==> config.mk <==
export PLATFORM = asap7
export DESIGN_NAME = fifo_wr_ctrl
export DESIGN_NICKNAME = d
export VERILOG_FILES = /design/src/rtl/fifo_wr_ctrl.sv
export SDC_FILE = /design/constraint.sdc
export NUM_CORES = 1
export LEC_CHECK = 0
export ABC_CLOCK_PERIOD_IN_PS = 680
export BUFFER_PORTS_ARGS = -buffer_cell BUFx4_ASAP7_75t_R
export CAP_MARGIN = 20
export CORE_UTILIZATION = 30
export CORNER = WC
export DETAILED_ROUTE_END_ITERATION = 8
export GPL_TIMING_DRIVEN = 0
export PLACE_DENSITY_LB_ADDON = 0.12
export SLEW_MARGIN = 20
export SYNTH_ARGS = -nofsm -noshare
export SYNTH_HDL_FRONTEND = slang
export SYNTH_SLANG_ARGS = --single-unit
==> constraint.sdc <==
# times in ps, capacitances in fF
create_clock -name w_clk -period 680 [get_ports w_clk]
set_input_delay 102 -clock w_clk [delete_from_list [all_inputs] [get_ports w_clk]]
set_output_delay 102 -clock w_clk [all_outputs]
set_load 2 [all_outputs]
==> src/rtl/fifo_wr_ctrl.sv <==
// Write-domain pointer/flag controller for an asynchronous FIFO.
// Produces the RAM write strobe/address, the Gray write pointer and full/level/overflow status.
module fifo_wr_ctrl #(
  parameter int ADDR_WIDTH   = 4,
  parameter int AFULL_THRESH = 12
) (
  input  logic                  w_clk,
  input  logic                  w_rst,
  input  logic                  winc,
  input  logic [ADDR_WIDTH:0]   wq2_rptr,
  input  logic                  wovf_clr,
  output logic                  wclken,
  output logic [ADDR_WIDTH-1:0] waddr,
  output logic [ADDR_WIDTH:0]   wptr,
  output logic                  wfull,
  output logic                  walmost_full,
  output logic [ADDR_WIDTH:0]   wlevel,
  output logic                  woverflow
);

  localparam logic [ADDR_WIDTH:0]   PTR_ONE = {{ADDR_WIDTH{1'b0}}, 1'b1};
  localparam logic [ADDR_WIDTH+1:0] AFULL_L = AFULL_THRESH[ADDR_WIDTH+1:0];

  function automatic logic [ADDR_WIDTH:0] bin2gray(input logic [ADDR_WIDTH:0] b);
    return b ^ (b >> 1);
  endfunction

  function automatic logic [ADDR_WIDTH:0] gray2bin(input logic [ADDR_WIDTH:0] g);
    logic [ADDR_WIDTH:0] b;
    b[ADDR_WIDTH] = g[ADDR_WIDTH];
    for (int i = ADDR_WIDTH - 1; i >= 0; i--) begin
      b[i] = b[i+1] ^ g[i];
    end
    return b;
  endfunction

  logic [ADDR_WIDTH:0] wbin_q, wbin_d;
  logic [ADDR_WIDTH:0] wgray_q, wgray_d;
  logic [ADDR_WIDTH:0] wlevel_q, wlevel_d;
  logic [ADDR_WIDTH:0] rbin_s;
  logic                wfull_q, wfull_d;
  logic                wafull_q, wafull_d;
  logic                wovf_q, wovf_d;
  logic                accept_s;

  // Next-state: pointer advance, full/level from the synchronised read pointer, sticky overflow.
  always_comb begin
    accept_s = winc & ~wfull_q & ~w_rst;
    wbin_d   = wbin_q;
    if (accept_s) begin
      wbin_d = wbin_q + PTR_ONE;
    end else begin
      wbin_d = wbin_q;
    end
    wgray_d  = bin2gray(wbin_d);
    rbin_s   = gray2bin(wq2_rptr);
    wfull_d  = (wgray_d == {~wq2_rptr[ADDR_WIDTH:ADDR_WIDTH-1], wq2_rptr[ADDR_WIDTH-2:0]});
    wlevel_d = wbin_d - rbin_s;
    wafull_d = ({1'b0, wlevel_d} >= AFULL_L);
    // Set has priority over clear so a rejected write is never lost.
    wovf_d   = wovf_q;
    if (winc & wfull_q) begin
      wovf_d = 1'b1;
    end else if (wovf_clr) begin
      wovf_d = 1'b0;
    end else begin
      wovf_d = wovf_q;
    end
  end

  // State registers with synchronous reset.
  always_ff @(posedge w_clk) begin
    if (w_rst) begin
      wbin_q   <= '0;
      wgray_q  <= '0;
      wlevel_q <= '0;
      wfull_q  <= 1'b0;
      wafull_q <= 1'b0;
      wovf_q   <= 1'b0;
    end else begin
      wbin_q   <= wbin_d;
      wgray_q  <= wgray_d;
      wlevel_q <= wlevel_d;
      wfull_q  <= wfull_d;
      wafull_q <= wafull_d;
      wovf_q   <= wovf_d;
    end
  end

  assign wclken       = accept_s;
  assign waddr        = wbin_q[ADDR_WIDTH-1:0];
  assign wptr         = wgray_q;
  assign wfull        = wfull_q;
  assign walmost_full = wafull_q;
  assign wlevel       = wlevel_q;
  assign woverflow    = wovf_q;

endmodule
==> summary.txt, run 1 <==
Logic synthesis
  – Fraction of the mapped netlist area in simple logic gates: between 20% and 30%
  – Count of state elements after synthesis: 17
  – Arithmetic-cell share of the synthesized area counting full adders, half adders and majority gates: 1.98%
  – Syn nets: 138
  – Combinational family with the most area after synthesis: simple AND/OR/NAND/NOR gates
  – Sequential cell area fraction in the yosys report: ~30%
  – Post-Synthesis Cells: ~130
  – Synthesis Warnings: 1
  – Fraction of the mapped netlist area in compound gates: 17.6%
  – Average cell area after synthesis: 0.132 sq um
  – Number of different library cells in the post-synthesis netlist: 32
  – Xor and xnor fraction of the mapped netlist area: 20.2%
  – Netlist Area Pre-Place: ~17 sq um

Power
  – Peak supply drop: 0.000572 V
  – Areal power density over the cells: 2980 nW/um^2
  – Pleak: 0.277 uW

CTS
  – Clock tree from TritonCTS: done
  – Hold buffers post-CTS: 0
  – Bufs on Longest Clock Path: 2
  – Clk Latency, worst-skew pair: 68 ps
  – Clock-pin slew reported for the worst setup and hold paths after clock tree synthesis: ~48 ps
  – H-Tree Depth: 1
  – Clock tree sinks: 17
  – Number of buffers created by CTS: 3
  – Clock root cell: BUFx2_ASAP7_75t_R

Routing
  – Count of TritonRoute iterations in the first routing pass: 2
  – Via count normalized by instance count: 5.45
  – Antenna Violating Nets Remaining: 0
  – Total vias in the final route: 1188
  – Drt initial violations: 13
  – Average detailed-routed wire length per instance: between 1 and 1.5 microns
  – DRT Wirelength: 319 microns
  – DRC viols: 0

Critical path
  – Type of element launching the critical path: input port
  – Arrival time worst endpoint: around 710 ps
  – Required time worst endpoint: between 700 and 800 ps
  – Stages on worst setup path: 14
  – Worst path slowest cell: XNOR2x2_ASAP7_75t_R
  – CP delay by family, top: XOR/XNOR gates
  – Peak per-stage delay on the critical path: 63 ps
  – Origin of the critical flop-to-flop path: wbin_q[0]
  – Crit path launch: wq2_rptr[4]
  – Worst r2r path cells: 12
  – Buffering stage count on the worst path with inverters included: 2
  – Cells along the critical path: BUFx4 > XOR2x2 > XOR2x2 > XNOR2x2 > XNOR2x2 > NAND2x2 > FAx1 > AND2x2 > OA31x2 > OR4x1 > OAI22x1 > XOR2x2 > AO32x1 > BUFx3
  – CP dominant cell by count: XOR2x2_ASAP7_75t_R
  – Start-to-end type of the worst setup path: input port to flip-flop
  – Type of destination of the critical path: flip-flop
  – Max Fanout on Critical Path: 5

Timing
  – Post-layout minimum cycle time: 664 ps
  – Final hold violations: 0
  – Worst Hold Slack: 84.1 ps
  – Remaining max-slew budget at the tightest pin: 67.0%
  – Final number of setup-violating endpoints: 0
  – Maximum clock rate: 1.51 GHz
  – Clock Skew: 6.40 ps
  – Final max-slew violation count: 0
  – Share of the clock period used by the worst path: 97.6%
  – Actual transition at the worst max-transition pin: 105 ps

Finish
  – Antenna cells: 0
  – Fraction of final layout cells sized beyond drive strength 1: 51.2%
  – Fill count: 273
  – Utilization after layout: 40.4%
  – Synth-to-layout area growth: 29.6%
  – Count of nets after finishing: 175
  – Commonest non-fill, non-tap cell in the layout: BUFx4_ASAP7_75t_R
  – Area of the multi-input gates: 10.6 sq um
  – FF/Latch Area: 4.96 sq um
  – Highest-count cells in the layout ignoring fill and taps: 26 x BUFx4_ASAP7_75t_R, 22 x INVx1_ASAP7_75t_R, 17 x DFFHQNx1_ASAP7_75t_R, 14 x XNOR2x2_ASAP7_75t_R

Global route
  – Wire length of the first global-routing pass: 519 microns
  – Total global routing overflow: 0
  – Number of global-route vias before repair: 1164
  – Largest net degree at the start of global routing: 11
  – Total routing resource utilization after global routing: 4.57%

Floorplan
  – Horiz. Die Dim: ~9.5 microns
  – Starting Density: a little under a third
  – Die span in y: 9.51 microns
  – Full die area: 90.5 sq um
  – Rows: 27
  – Io pins: 27
  – Core Box Area: around 54 sq um

Place
  – I/O Buffers: 26
  – Final GP Congestion: 0.481
  – Total half-perimeter wirelength after legalization and detailed placement: 255 microns

Worst hold path
  – Launch instance of the worst min-delay path: wq2_rptr[3]
  – Hold depth: 3
  – Path type of the worst min-delay path: input port to flip-flop

Run status
  – Status: completed

Job
  – Number of maximum-capacitance constraint violations: 0
==> stage by stage <==
| step | worst slack [ps] | power, uW | instances | cell area, sq um | TNS [ps] |
|---|---|---|---|---|---|
| after global placement | -86.2 | 52.6 | 208 | 21.2 | -140 |
| after CTS | 0.616 | 65.0 | 213 | 21.6 | 0 |
| after global routing | -0.109 | 67.7 | 218 | 21.9 | -0.109 |
| after detailed placement | -90.7 | 52.7 | 208 | 21.2 | -148 |
| after floorplan | -15.3 | 46.4 | 128 | 17.0 | -15.3 |
| final | 16.5 | 65.4 | 218 | 21.9 | 0 |
==> layout make-up <==
type	count	share of cell area, %
Tap cell	54	7.18
Inverter	22	4.39
Clock buffer	4	1.33
Timing Repair Buffer	32	14.1
Sequential cell	17	22.6
Buffer	5	2.06
Multi-Input combinational cell	84	48.4
==> cell usage after synthesis <==
library cell	n	share of area [%]
INVx1_ASAP7_75t_R	22	5.7
DFFHQNx1_ASAP7_75t_R	17	29
XNOR2x2_ASAP7_75t_R	14	13
AND2x2_ASAP7_75t_R	13	6.7
NOR2x1_ASAP7_75t_R	7	3.6
AO21x1_ASAP7_75t_R	6	3.1
AND3x1_ASAP7_75t_R	5	2.6
NAND2x1_ASAP7_75t_R	5	2.6
OA31x2_ASAP7_75t_R	4	5.2
XOR2x2_ASAP7_75t_R	4	3.8
AOI21x1_ASAP7_75t_R	3	2.1
BUFx2_ASAP7_75t_R	3	1.3
XNOR2x1_ASAP7_75t_R	3	3.1
AO31x2_ASAP7_75t_R	2	2.8
AO32x1_ASAP7_75t_R	2	1.4
OR4x1_ASAP7_75t_R	2	1.2
AND4x1_ASAP7_75t_R	1	0.60
AO221x1_ASAP7_75t_R	1	0.86
AO22x1_ASAP7_75t_R	1	0.78
BUFx3_ASAP7_75t_R	1	0.52
BUFx6f_ASAP7_75t_R	1	0.86
FAx1_ASAP7_75t_R	1	1.2
MAJx2_ASAP7_75t_R	1	0.78
NAND3x1_ASAP7_75t_R	1	0.95
NOR3x1_ASAP7_75t_R	1	0.95
OA21x2_ASAP7_75t_R	1	0.60
OAI22x1_ASAP7_75t_R	1	0.86
OR2x2_ASAP7_75t_R	1	0.52
OR2x6_ASAP7_75t_R	1	1.0
OR3x1_ASAP7_75t_R	1	0.52
OR4x2_ASAP7_75t_R	1	0.69
OR5x1_ASAP7_75t_R	1	0.69
==> path summary, 6_finish.rpt <==
| kind | end | slack [ps] |
|---|---|---|
| worst max-delay path | walmost_full | 16 |
| worst min-delay path | wfull | 84 |
| worst max register to register | walmost_full | 59 |
| worst min register to register | woverflow | 123 |
==> metal layers <==
layer  up-vias  wire length (microns)  track usage, %  share of wire, %
M4          22                     24            1.56               7.5
M1         476                      -               -                 -
M2         627                    120            9.14                38
M6           0                      0               0                 0
M7           -                      0               0                 0
M3          63                    157            9.44                49
M5           0                     18            2.11               5.6
==> flip-flops by register name, indices dropped and copies added, names as in the netlist <==
register and flops:
walmost_full 1, wbin_q 5, wfull 1, wlevel 5
woverflow 1, wptr 4
==> cells by family (layout without fill, tap and decap cells) <==
group,count (synthesis),in the layout
AND/OR/NAND/NOR,40,40
adder cells (fa/ha/maj),2,2
XOR/XNOR,21,21
flip-flops,17,17
AO/OA/AOI/OAI,21,21
buffers and inverters,27,63
==> power by group <==
part           leakage (uW)  total [uW]  internal [uW]  switching, uW
Clock               0.00377        12.4           4.67           7.78
Combinational         0.227        26.1           14.8           11.1
Sequential           0.0457        26.8           26.1          0.704
Total                 0.277        65.4           45.6           19.6
==> repair_timing <==
action | CTS | global route
endpoints found under the hold margin | 0 | 0
resized for setup | 0 | 0
endpoints found under the setup margin | 1 | 1
setup buffers | 1 | 5
pin swaps | 1 | 4
==> worst register-to-register path, stage by stage, from the launching register on <==
cell                  delay, ps
DFFHQNx1_ASAP7_75t_R        126
NOR2x1_ASAP7_75t_R           54
NAND2x1_ASAP7_75t_R          45
NAND2x1_ASAP7_75t_R          33
NAND2x2_ASAP7_75t_R          30
FAx1_ASAP7_75t_R             46
AND2x2_ASAP7_75t_R           46
OA31x2_ASAP7_75t_R           40
OR4x1_ASAP7_75t_R            60
OAI22x1_ASAP7_75t_R          22
XOR2x2_ASAP7_75t_R           39
AO32x1_ASAP7_75t_R           38
BUFx3_ASAP7_75t_R            26
No activity file was read; power rests on OpenSTA's default activity.
==> inputs of run 2 (changes only) <==
--- a/config.mk
+++ b/config.mk
@@ -5,7 +5,7 @@
 export SDC_FILE = /design/constraint.sdc
 export NUM_CORES = 1
 export LEC_CHECK = 0
-export ABC_CLOCK_PERIOD_IN_PS = 680
+export ABC_CLOCK_PERIOD_IN_PS = 825
 export BUFFER_PORTS_ARGS = -buffer_cell BUFx4_ASAP7_75t_R
 export CAP_MARGIN = 20
 export CORE_UTILIZATION = 30
==> constraint.sdc (replaced) <==
# times in ps, capacitances in fF
create_clock -name w_clk -period 825 [get_ports w_clk]
set_input_delay 123.75 -clock w_clk [delete_from_list [all_inputs] [get_ports w_clk]]
set_output_delay 123.75 -clock w_clk [all_outputs]
set_load 2 [all_outputs]
==> run 2 against run 1 <==
  * Clock power decreased by 20%
  * Cell area decreased by 2.3%
  * Sequential power is 18% lower
  * Count of clock-buffer cells in the layout did not move
  * Via count is 10% lower
  * Non-clock buffer count is 6 lower
  * Sequential cell count is the same
  * Setup slack gained 82 ps
  * Critical endpoint unchanged
  * Largest cell class unchanged
  * Largest power group unchanged
  * Highest routed layer unchanged
==> summary.txt, run 2 (synthesis results as in run 1) <==
Floorplan
  – Rows: 27
  – Die span in y: 9.51 microns
  – Horiz. Die Dim: 9.51 microns
  – Io pins: 27
  – Core Box Area: ~54 sq um
  – Starting Density: 31.2%
  – Full die area: roughly 90 sq um

Place
  – Total half-perimeter wirelength after legalization and detailed placement: ~250 microns
  – I/O Buffers: 26
  – Final GP Congestion: 0.490
  – Placed cells: 208

Timing
  – Final max-slew violation count: 0
  – Remaining max-slew budget at the tightest pin: a little under three fifths
  – Share of the clock period used by the worst path: between 80% and 90%
  – Setup total negative slack: 0 ps
  – Actual transition at the worst max-transition pin: 141 ps
  – Clock Skew: 5.49 ps
  – Post-layout minimum cycle time: 726 ps
  – Final hold violations: 0
  – Setup repair after global routing missed its margin: false
  – Maximum clock rate: between 1 and 1.5 GHz
  – Final number of setup-violating endpoints: 0

CTS
  – Number of buffers created by CTS: 3
  – H-Tree Depth: 1
  – Clk Latency, worst-skew pair: approximately 66 ps
  – Setup Fix Bufs, Post-CTS: 0
  – Hold buffers post-CTS: 0
  – Clock root cell: BUFx2_ASAP7_75t_R
  – Clock tree from TritonCTS: done
  – Count of cells resized by post-cts repair: 0
  – Clock tree sinks: 17
  – Bufs on Longest Clock Path: 2
  – Clock-pin slew reported for the worst setup and hold paths after clock tree synthesis: 49 ps

Critical path
  – Arrival time worst endpoint: 773 ps
  – Max Fanout on Critical Path: 6
  – Required time worst endpoint: 872 ps
  – CP dominant cell by count: XOR2x2_ASAP7_75t_R
  – Worst path slowest cell: XOR2x2_ASAP7_75t_R
  – Peak per-stage delay on the critical path: 70 ps
  – Type of element launching the critical path: input port
  – Cells along the critical path: BUFx4 > XOR2x2 > XOR2x2 > XNOR2x2 > XNOR2x2 > NAND2x1 > FAx1 > AND2x2 > OA31x2 > OR4x1 > OAI22x1 > XOR2x2 > AO32x1 > BUFx3
  – Start-to-end type of the worst setup path: input port to flip-flop
  – Type of destination of the critical path: flip-flop

Finish
  – Count of nets after finishing: 169
  – Synth-to-layout area growth: 26.7%
  – Final non-filler cell total: 212
  – Commonest non-fill, non-tap cell in the layout: BUFx4_ASAP7_75t_R
  – Fraction of final layout cells sized beyond drive strength 1: 48.7%
  – Highest-count cells in the layout ignoring fill and taps: 26 x BUFx4_ASAP7_75t_R, 22 x INVx1_ASAP7_75t_R, 17 x DFFHQNx1_ASAP7_75t_R, 14 x XNOR2x2_ASAP7_75t_R, 13 x AND2x2_ASAP7_75t_R
  – Antenna cells: 0
  – Fill count: ~280

Routing
  – DRC viols: 0
  – M2 wire length: 124 microns
  – Via count normalized by instance count: between 5 and 6
  – Count of TritonRoute iterations in the first routing pass: 2
  – Antenna Violating Nets Remaining: 0
  – Total vias in the final route: 1067
  – M4 wire length: 21 microns
  – DRT Wirelength: approximately 290 microns
  – Drt initial violations: 18
  – Average detailed-routed wire length per instance: 1.38 microns
  – DR WL M3: 136 microns

Power
  – Total Power: 52.1 uW
  – Peak supply drop: 0.000466 V
  – Areal power density over the cells: 2430 nW/um^2
  – Pleak: 0.271 uW

Global route
  – Largest net degree at the start of global routing: 11
  – Wire length of the first global-routing pass: approximately 500 microns
  – Number of global-route vias before repair: 1077
  – Total global routing overflow: 0
  – Total routing resource utilization after global routing: under 10%

Job
  – Number of maximum-capacitance constraint violations: 0

Run status
  – Status: completed

Worst hold path
  – Path type of the worst min-delay path: input port to flip-flop
==> run 2: cell count changes in the layout (fill, tap and decap cells not counted), sizes merged <==
cell  change
BUF       -6
==> run 2: final cells by class <==
cell class / instances / area (sq um) / share of cell area, %
inverters: 22 / 0.962 / 4.49
clock buffers: 4 / 0.292 / 1.36
multi-input cells: 84 / 10.6 / 49.2
well taps: 54 / 1.57 / 7.34
repair buffers: 26 / 2.65 / 12.4
flip-flops and latches: 17 / 4.96 / 23.1
plain buffers: 5 / 0.452 / 2.11
==> run 2: critical path, delay by kind of cell <==
kind / cells / cell delay [ps]
xor gates and xnor gates: 5 / 278
and+or+nand+nor: 3 / 141
AOI/OAI and AO/OA: 3 / 101
adders and majority gates: 1 / 63
buffers and inverters: 2 / 63
==> run 2: power by group <==
| group | switching (uW) | internal (uW) | total (uW) |
|---|---|---|---|
| sequential | 0.577 | 21.5 | 22.1 |
| combinational | 8.60 | 11.1 | 20.0 |
| clock | 6.13 | 3.84 | 9.97 |
| total | 15.3 | 36.5 | 52.1 |
==> run 2: per-stage QoR <==
step | cell area (sq um) | setup slack (ps) | utilization, % | hold WS [ps]
after detailed placement | 21.2 | 21.0 | 38.9 | 121
after floorplan | 16.9 | 101 | - | 130
after global routing | 21.4 | 78.5 | 39.5 | 103
final | 21.4 | 98.7 | 39.5 | 106
after CTS | 21.4 | 94.5 | 39.5 | 106
after global placement | 21.2 | 23.5 | 38.9 | 121
==> run 2: final timing paths <==
path	start	end	slack [ps]	depth (start not counted)
max reg2reg	wfull	walmost_full	185	12
max	wq2_rptr[4]	walmost_full	99	14
min reg2reg	woverflow	woverflow	121	3
min	wq2_rptr[3]	wfull	106	3
==> run 2: layer usage <==
metal	GRT usage, %	share of wire [%]
M2	9.25	42
M3	8.58	46
M4	2.07	7.2
M5	1.54	3.4
M6	0	0
M7	0	0
==> inputs of run 3 (changes only) <==
--- a/config.mk
+++ b/config.mk
@@ -5,12 +5,12 @@
 export SDC_FILE = /design/constraint.sdc
 export NUM_CORES = 1
 export LEC_CHECK = 0
-export ABC_CLOCK_PERIOD_IN_PS = 825
-export BUFFER_PORTS_ARGS = -buffer_cell BUFx4_ASAP7_75t_R
+export ABC_CLOCK_PERIOD_IN_PS = 910
 export CAP_MARGIN = 20
 export CORE_UTILIZATION = 30
 export CORNER = WC
 export DETAILED_ROUTE_END_ITERATION = 8
+export DONT_BUFFER_PORTS = 1
 export GPL_TIMING_DRIVEN = 0
 export PLACE_DENSITY_LB_ADDON = 0.12
 export SLEW_MARGIN = 20
==> constraint.sdc (replaced) <==
# times in ps, capacitances in fF
create_clock -name w_clk -period 910 [get_ports w_clk]
set_input_delay 136.5 -clock w_clk [delete_from_list [all_inputs] [get_ports w_clk]]
set_output_delay 136.5 -clock w_clk [all_outputs]
set_load 2 [all_outputs]
==> run 3 against run 2 <==
  * Via count fell by 4.7%
  * Cell area shrank 12%
  * Highest routed layer unchanged
  * Cell count shrank 12%
  * Count of clock-buffer cells in the layout is the same
  * Setup slack better by 120 ps
  * Core utilization down 4.9 points
  * Routed wire length grew 2.7%
  * Sequential cell count is the same
  * Power decreased by 15%
  * Clock skew hardly changed
==> summary.txt, run 3 (synthesis results as in run 1) <==
CTS
  – Clock-pin slew reported for the worst setup and hold paths after clock tree synthesis: 49 ps
  – Clock tree from TritonCTS: done
  – Bufs on Longest Clock Path: 2
  – Number of buffers created by CTS: 3
  – Clock root cell: BUFx2_ASAP7_75t_R
  – Count of cells resized by post-cts repair: 0
  – H-Tree Depth: 1
  – Setup Fix Bufs, Post-CTS: 0
  – Clock tree sinks: 17
  – Clk Latency, worst-skew pair: 67 ps
  – Hold buffers post-CTS: 0

Place
  – Cell area after placement: 18.5 sq um
  – Final GP Congestion: around 0.49
  – I/O Buffers: 0
  – Total half-perimeter wirelength after legalization and detailed placement: 248 microns

Global route
  – Total routing resource utilization after global routing: 4.42%
  – Total global routing overflow: 0
  – Number of global-route vias before repair: 987
  – Wire length of the first global-routing pass: 485 microns
  – Largest net degree at the start of global routing: 11

Routing
  – Antenna Violating Nets Remaining: 0
  – Average detailed-routed wire length per instance: between 1.5 and 2 microns
  – DRT Wirelength: approximately 300 microns
  – Count of TritonRoute iterations in the first routing pass: 3
  – Drt initial violations: 19
  – Total vias in the final route: 1017
  – DRC viols: 0
  – Via count normalized by instance count: around 5.5

Critical path
  – Arrival time worst endpoint: ~740 ps
  – Worst path slowest cell: XOR2x2_ASAP7_75t_R
  – Cells along the critical path: XOR2x2 > XOR2x2 > XNOR2x2 > XNOR2x2 > NAND2x1 > FAx1 > AND2x2 > OA31x2 > OR4x1 > OAI22x1 > XOR2x2 > AO32x1 > BUFx3
  – Type of element launching the critical path: input port
  – Buffering stage count on the worst path with inverters included: 1
  – Max Fanout on Critical Path: 6
  – CP delay by family, top: XOR/XNOR gates
  – CP dominant cell by count: XOR2x2_ASAP7_75t_R
  – Required time worst endpoint: 960 ps
  – Peak per-stage delay on the critical path: 64 ps
  – Type of destination of the critical path: flip-flop
  – Start-to-end type of the worst setup path: input port to flip-flop

Power
  – Peak supply drop: 0.000401 V
  – Areal power density over the cells: 2340 nW/um^2
  – Pleak: just under 0.2 uW

Timing
  – Final hold violations: 0
  – Setup total negative slack: 0 ps
  – Maximum clock rate: 1.44 GHz
  – Clock Skew: 5.47 ps
  – Setup repair after global routing missed its margin: false
  – Remaining max-slew budget at the tightest pin: between 50% and 60%
  – Share of the clock period used by the worst path: between 70 and 80%
  – Actual transition at the worst max-transition pin: 140 ps
  – Final max-slew violation count: 0
  – Post-layout minimum cycle time: just under 700 ps
  – Final number of setup-violating endpoints: 0

Finish
  – Synth-to-layout area growth: 11.0%
  – Count of nets after finishing: 143
  – Commonest non-fill, non-tap cell in the layout: INVx1_ASAP7_75t_R
  – Final cell area excluding filler cells: 18.8 sq um
  – Fill count: 285
  – Antenna cells: 0
  – Highest-count cells in the layout ignoring fill and taps: 22 x INVx1_ASAP7_75t_R, 17 x DFFHQNx1_ASAP7_75t_R, 14 x XNOR2x2_ASAP7_75t_R, 13 x AND2x2_ASAP7_75t_R
  – Fraction of final layout cells sized beyond drive strength 1: between 30 and 40%

Job
  – Number of maximum-capacitance constraint violations: 0

Floorplan
  – Horiz. Die Dim: 9.51 microns
  – Die span in y: 9.51 microns
  – Core Box Area: 54.3 sq um
  – Rows: 27
  – Full die area: around 90 sq um
  – Starting Density: between 30% and 40%
  – Io pins: 27

Worst hold path
  – Path type of the worst min-delay path: input port to flip-flop

Run status
  – Status: completed
-- run 3: path summary, 6_finish.rpt --
check                            startpoint           end  slack [ps]  cells past startpoint
worst max-delay path            wq2_rptr[4]  walmost_full         216                     13
worst min-delay path            wq2_rptr[3]         wfull          85                      2
worst max register to register    wbin_q[0]  walmost_full         262                     12
worst min register to register    woverflow     woverflow         136                      3
-- run 3: report_power, final --
group	switching, uW	internal (uW)
Sequential	0.524	19.5
Combinational	7.04	7.47
Clock	5.83	3.49
-- run 3: cell type report --
type	count	area, sq um	area share [%]
buffer	5	0.452	2.40
tap	54	1.57	8.38
inverter	22	0.962	5.12
clock buffer	4	0.292	1.55
sequential	17	4.96	26.4
multi-input combinational	84	10.6	56.2
-- run 3: layer usage --
layer,up-vias,routed length (microns),track usage (%)
M7,-,0,0
M6,0,0,0
M5,0,11,1.58
M2,541,127,9.82
M1,413,-,-
M3,46,132,8.23
M4,17,29,2.02
-- run 3: per-stage QoR --
step / utilization, % / worst slack (ps) / cells / hold slack (ps) / power, uW
3_5_place_dp: 34.1 / 134 / 182 / 137 / 35.7
4_1_cts: 34.6 / 209 / 186 / 82.4 / 44.6
6_report: 34.6 / 216 / 186 / 84.6 / 44.0
2_1_floorplan: - / 174 / 128 / 130 / 34.4
3_3_place_gp: 34.1 / 138 / 182 / 137 / 35.6
5_1_grt: 34.6 / 196 / 186 / 80.3 / 46.0
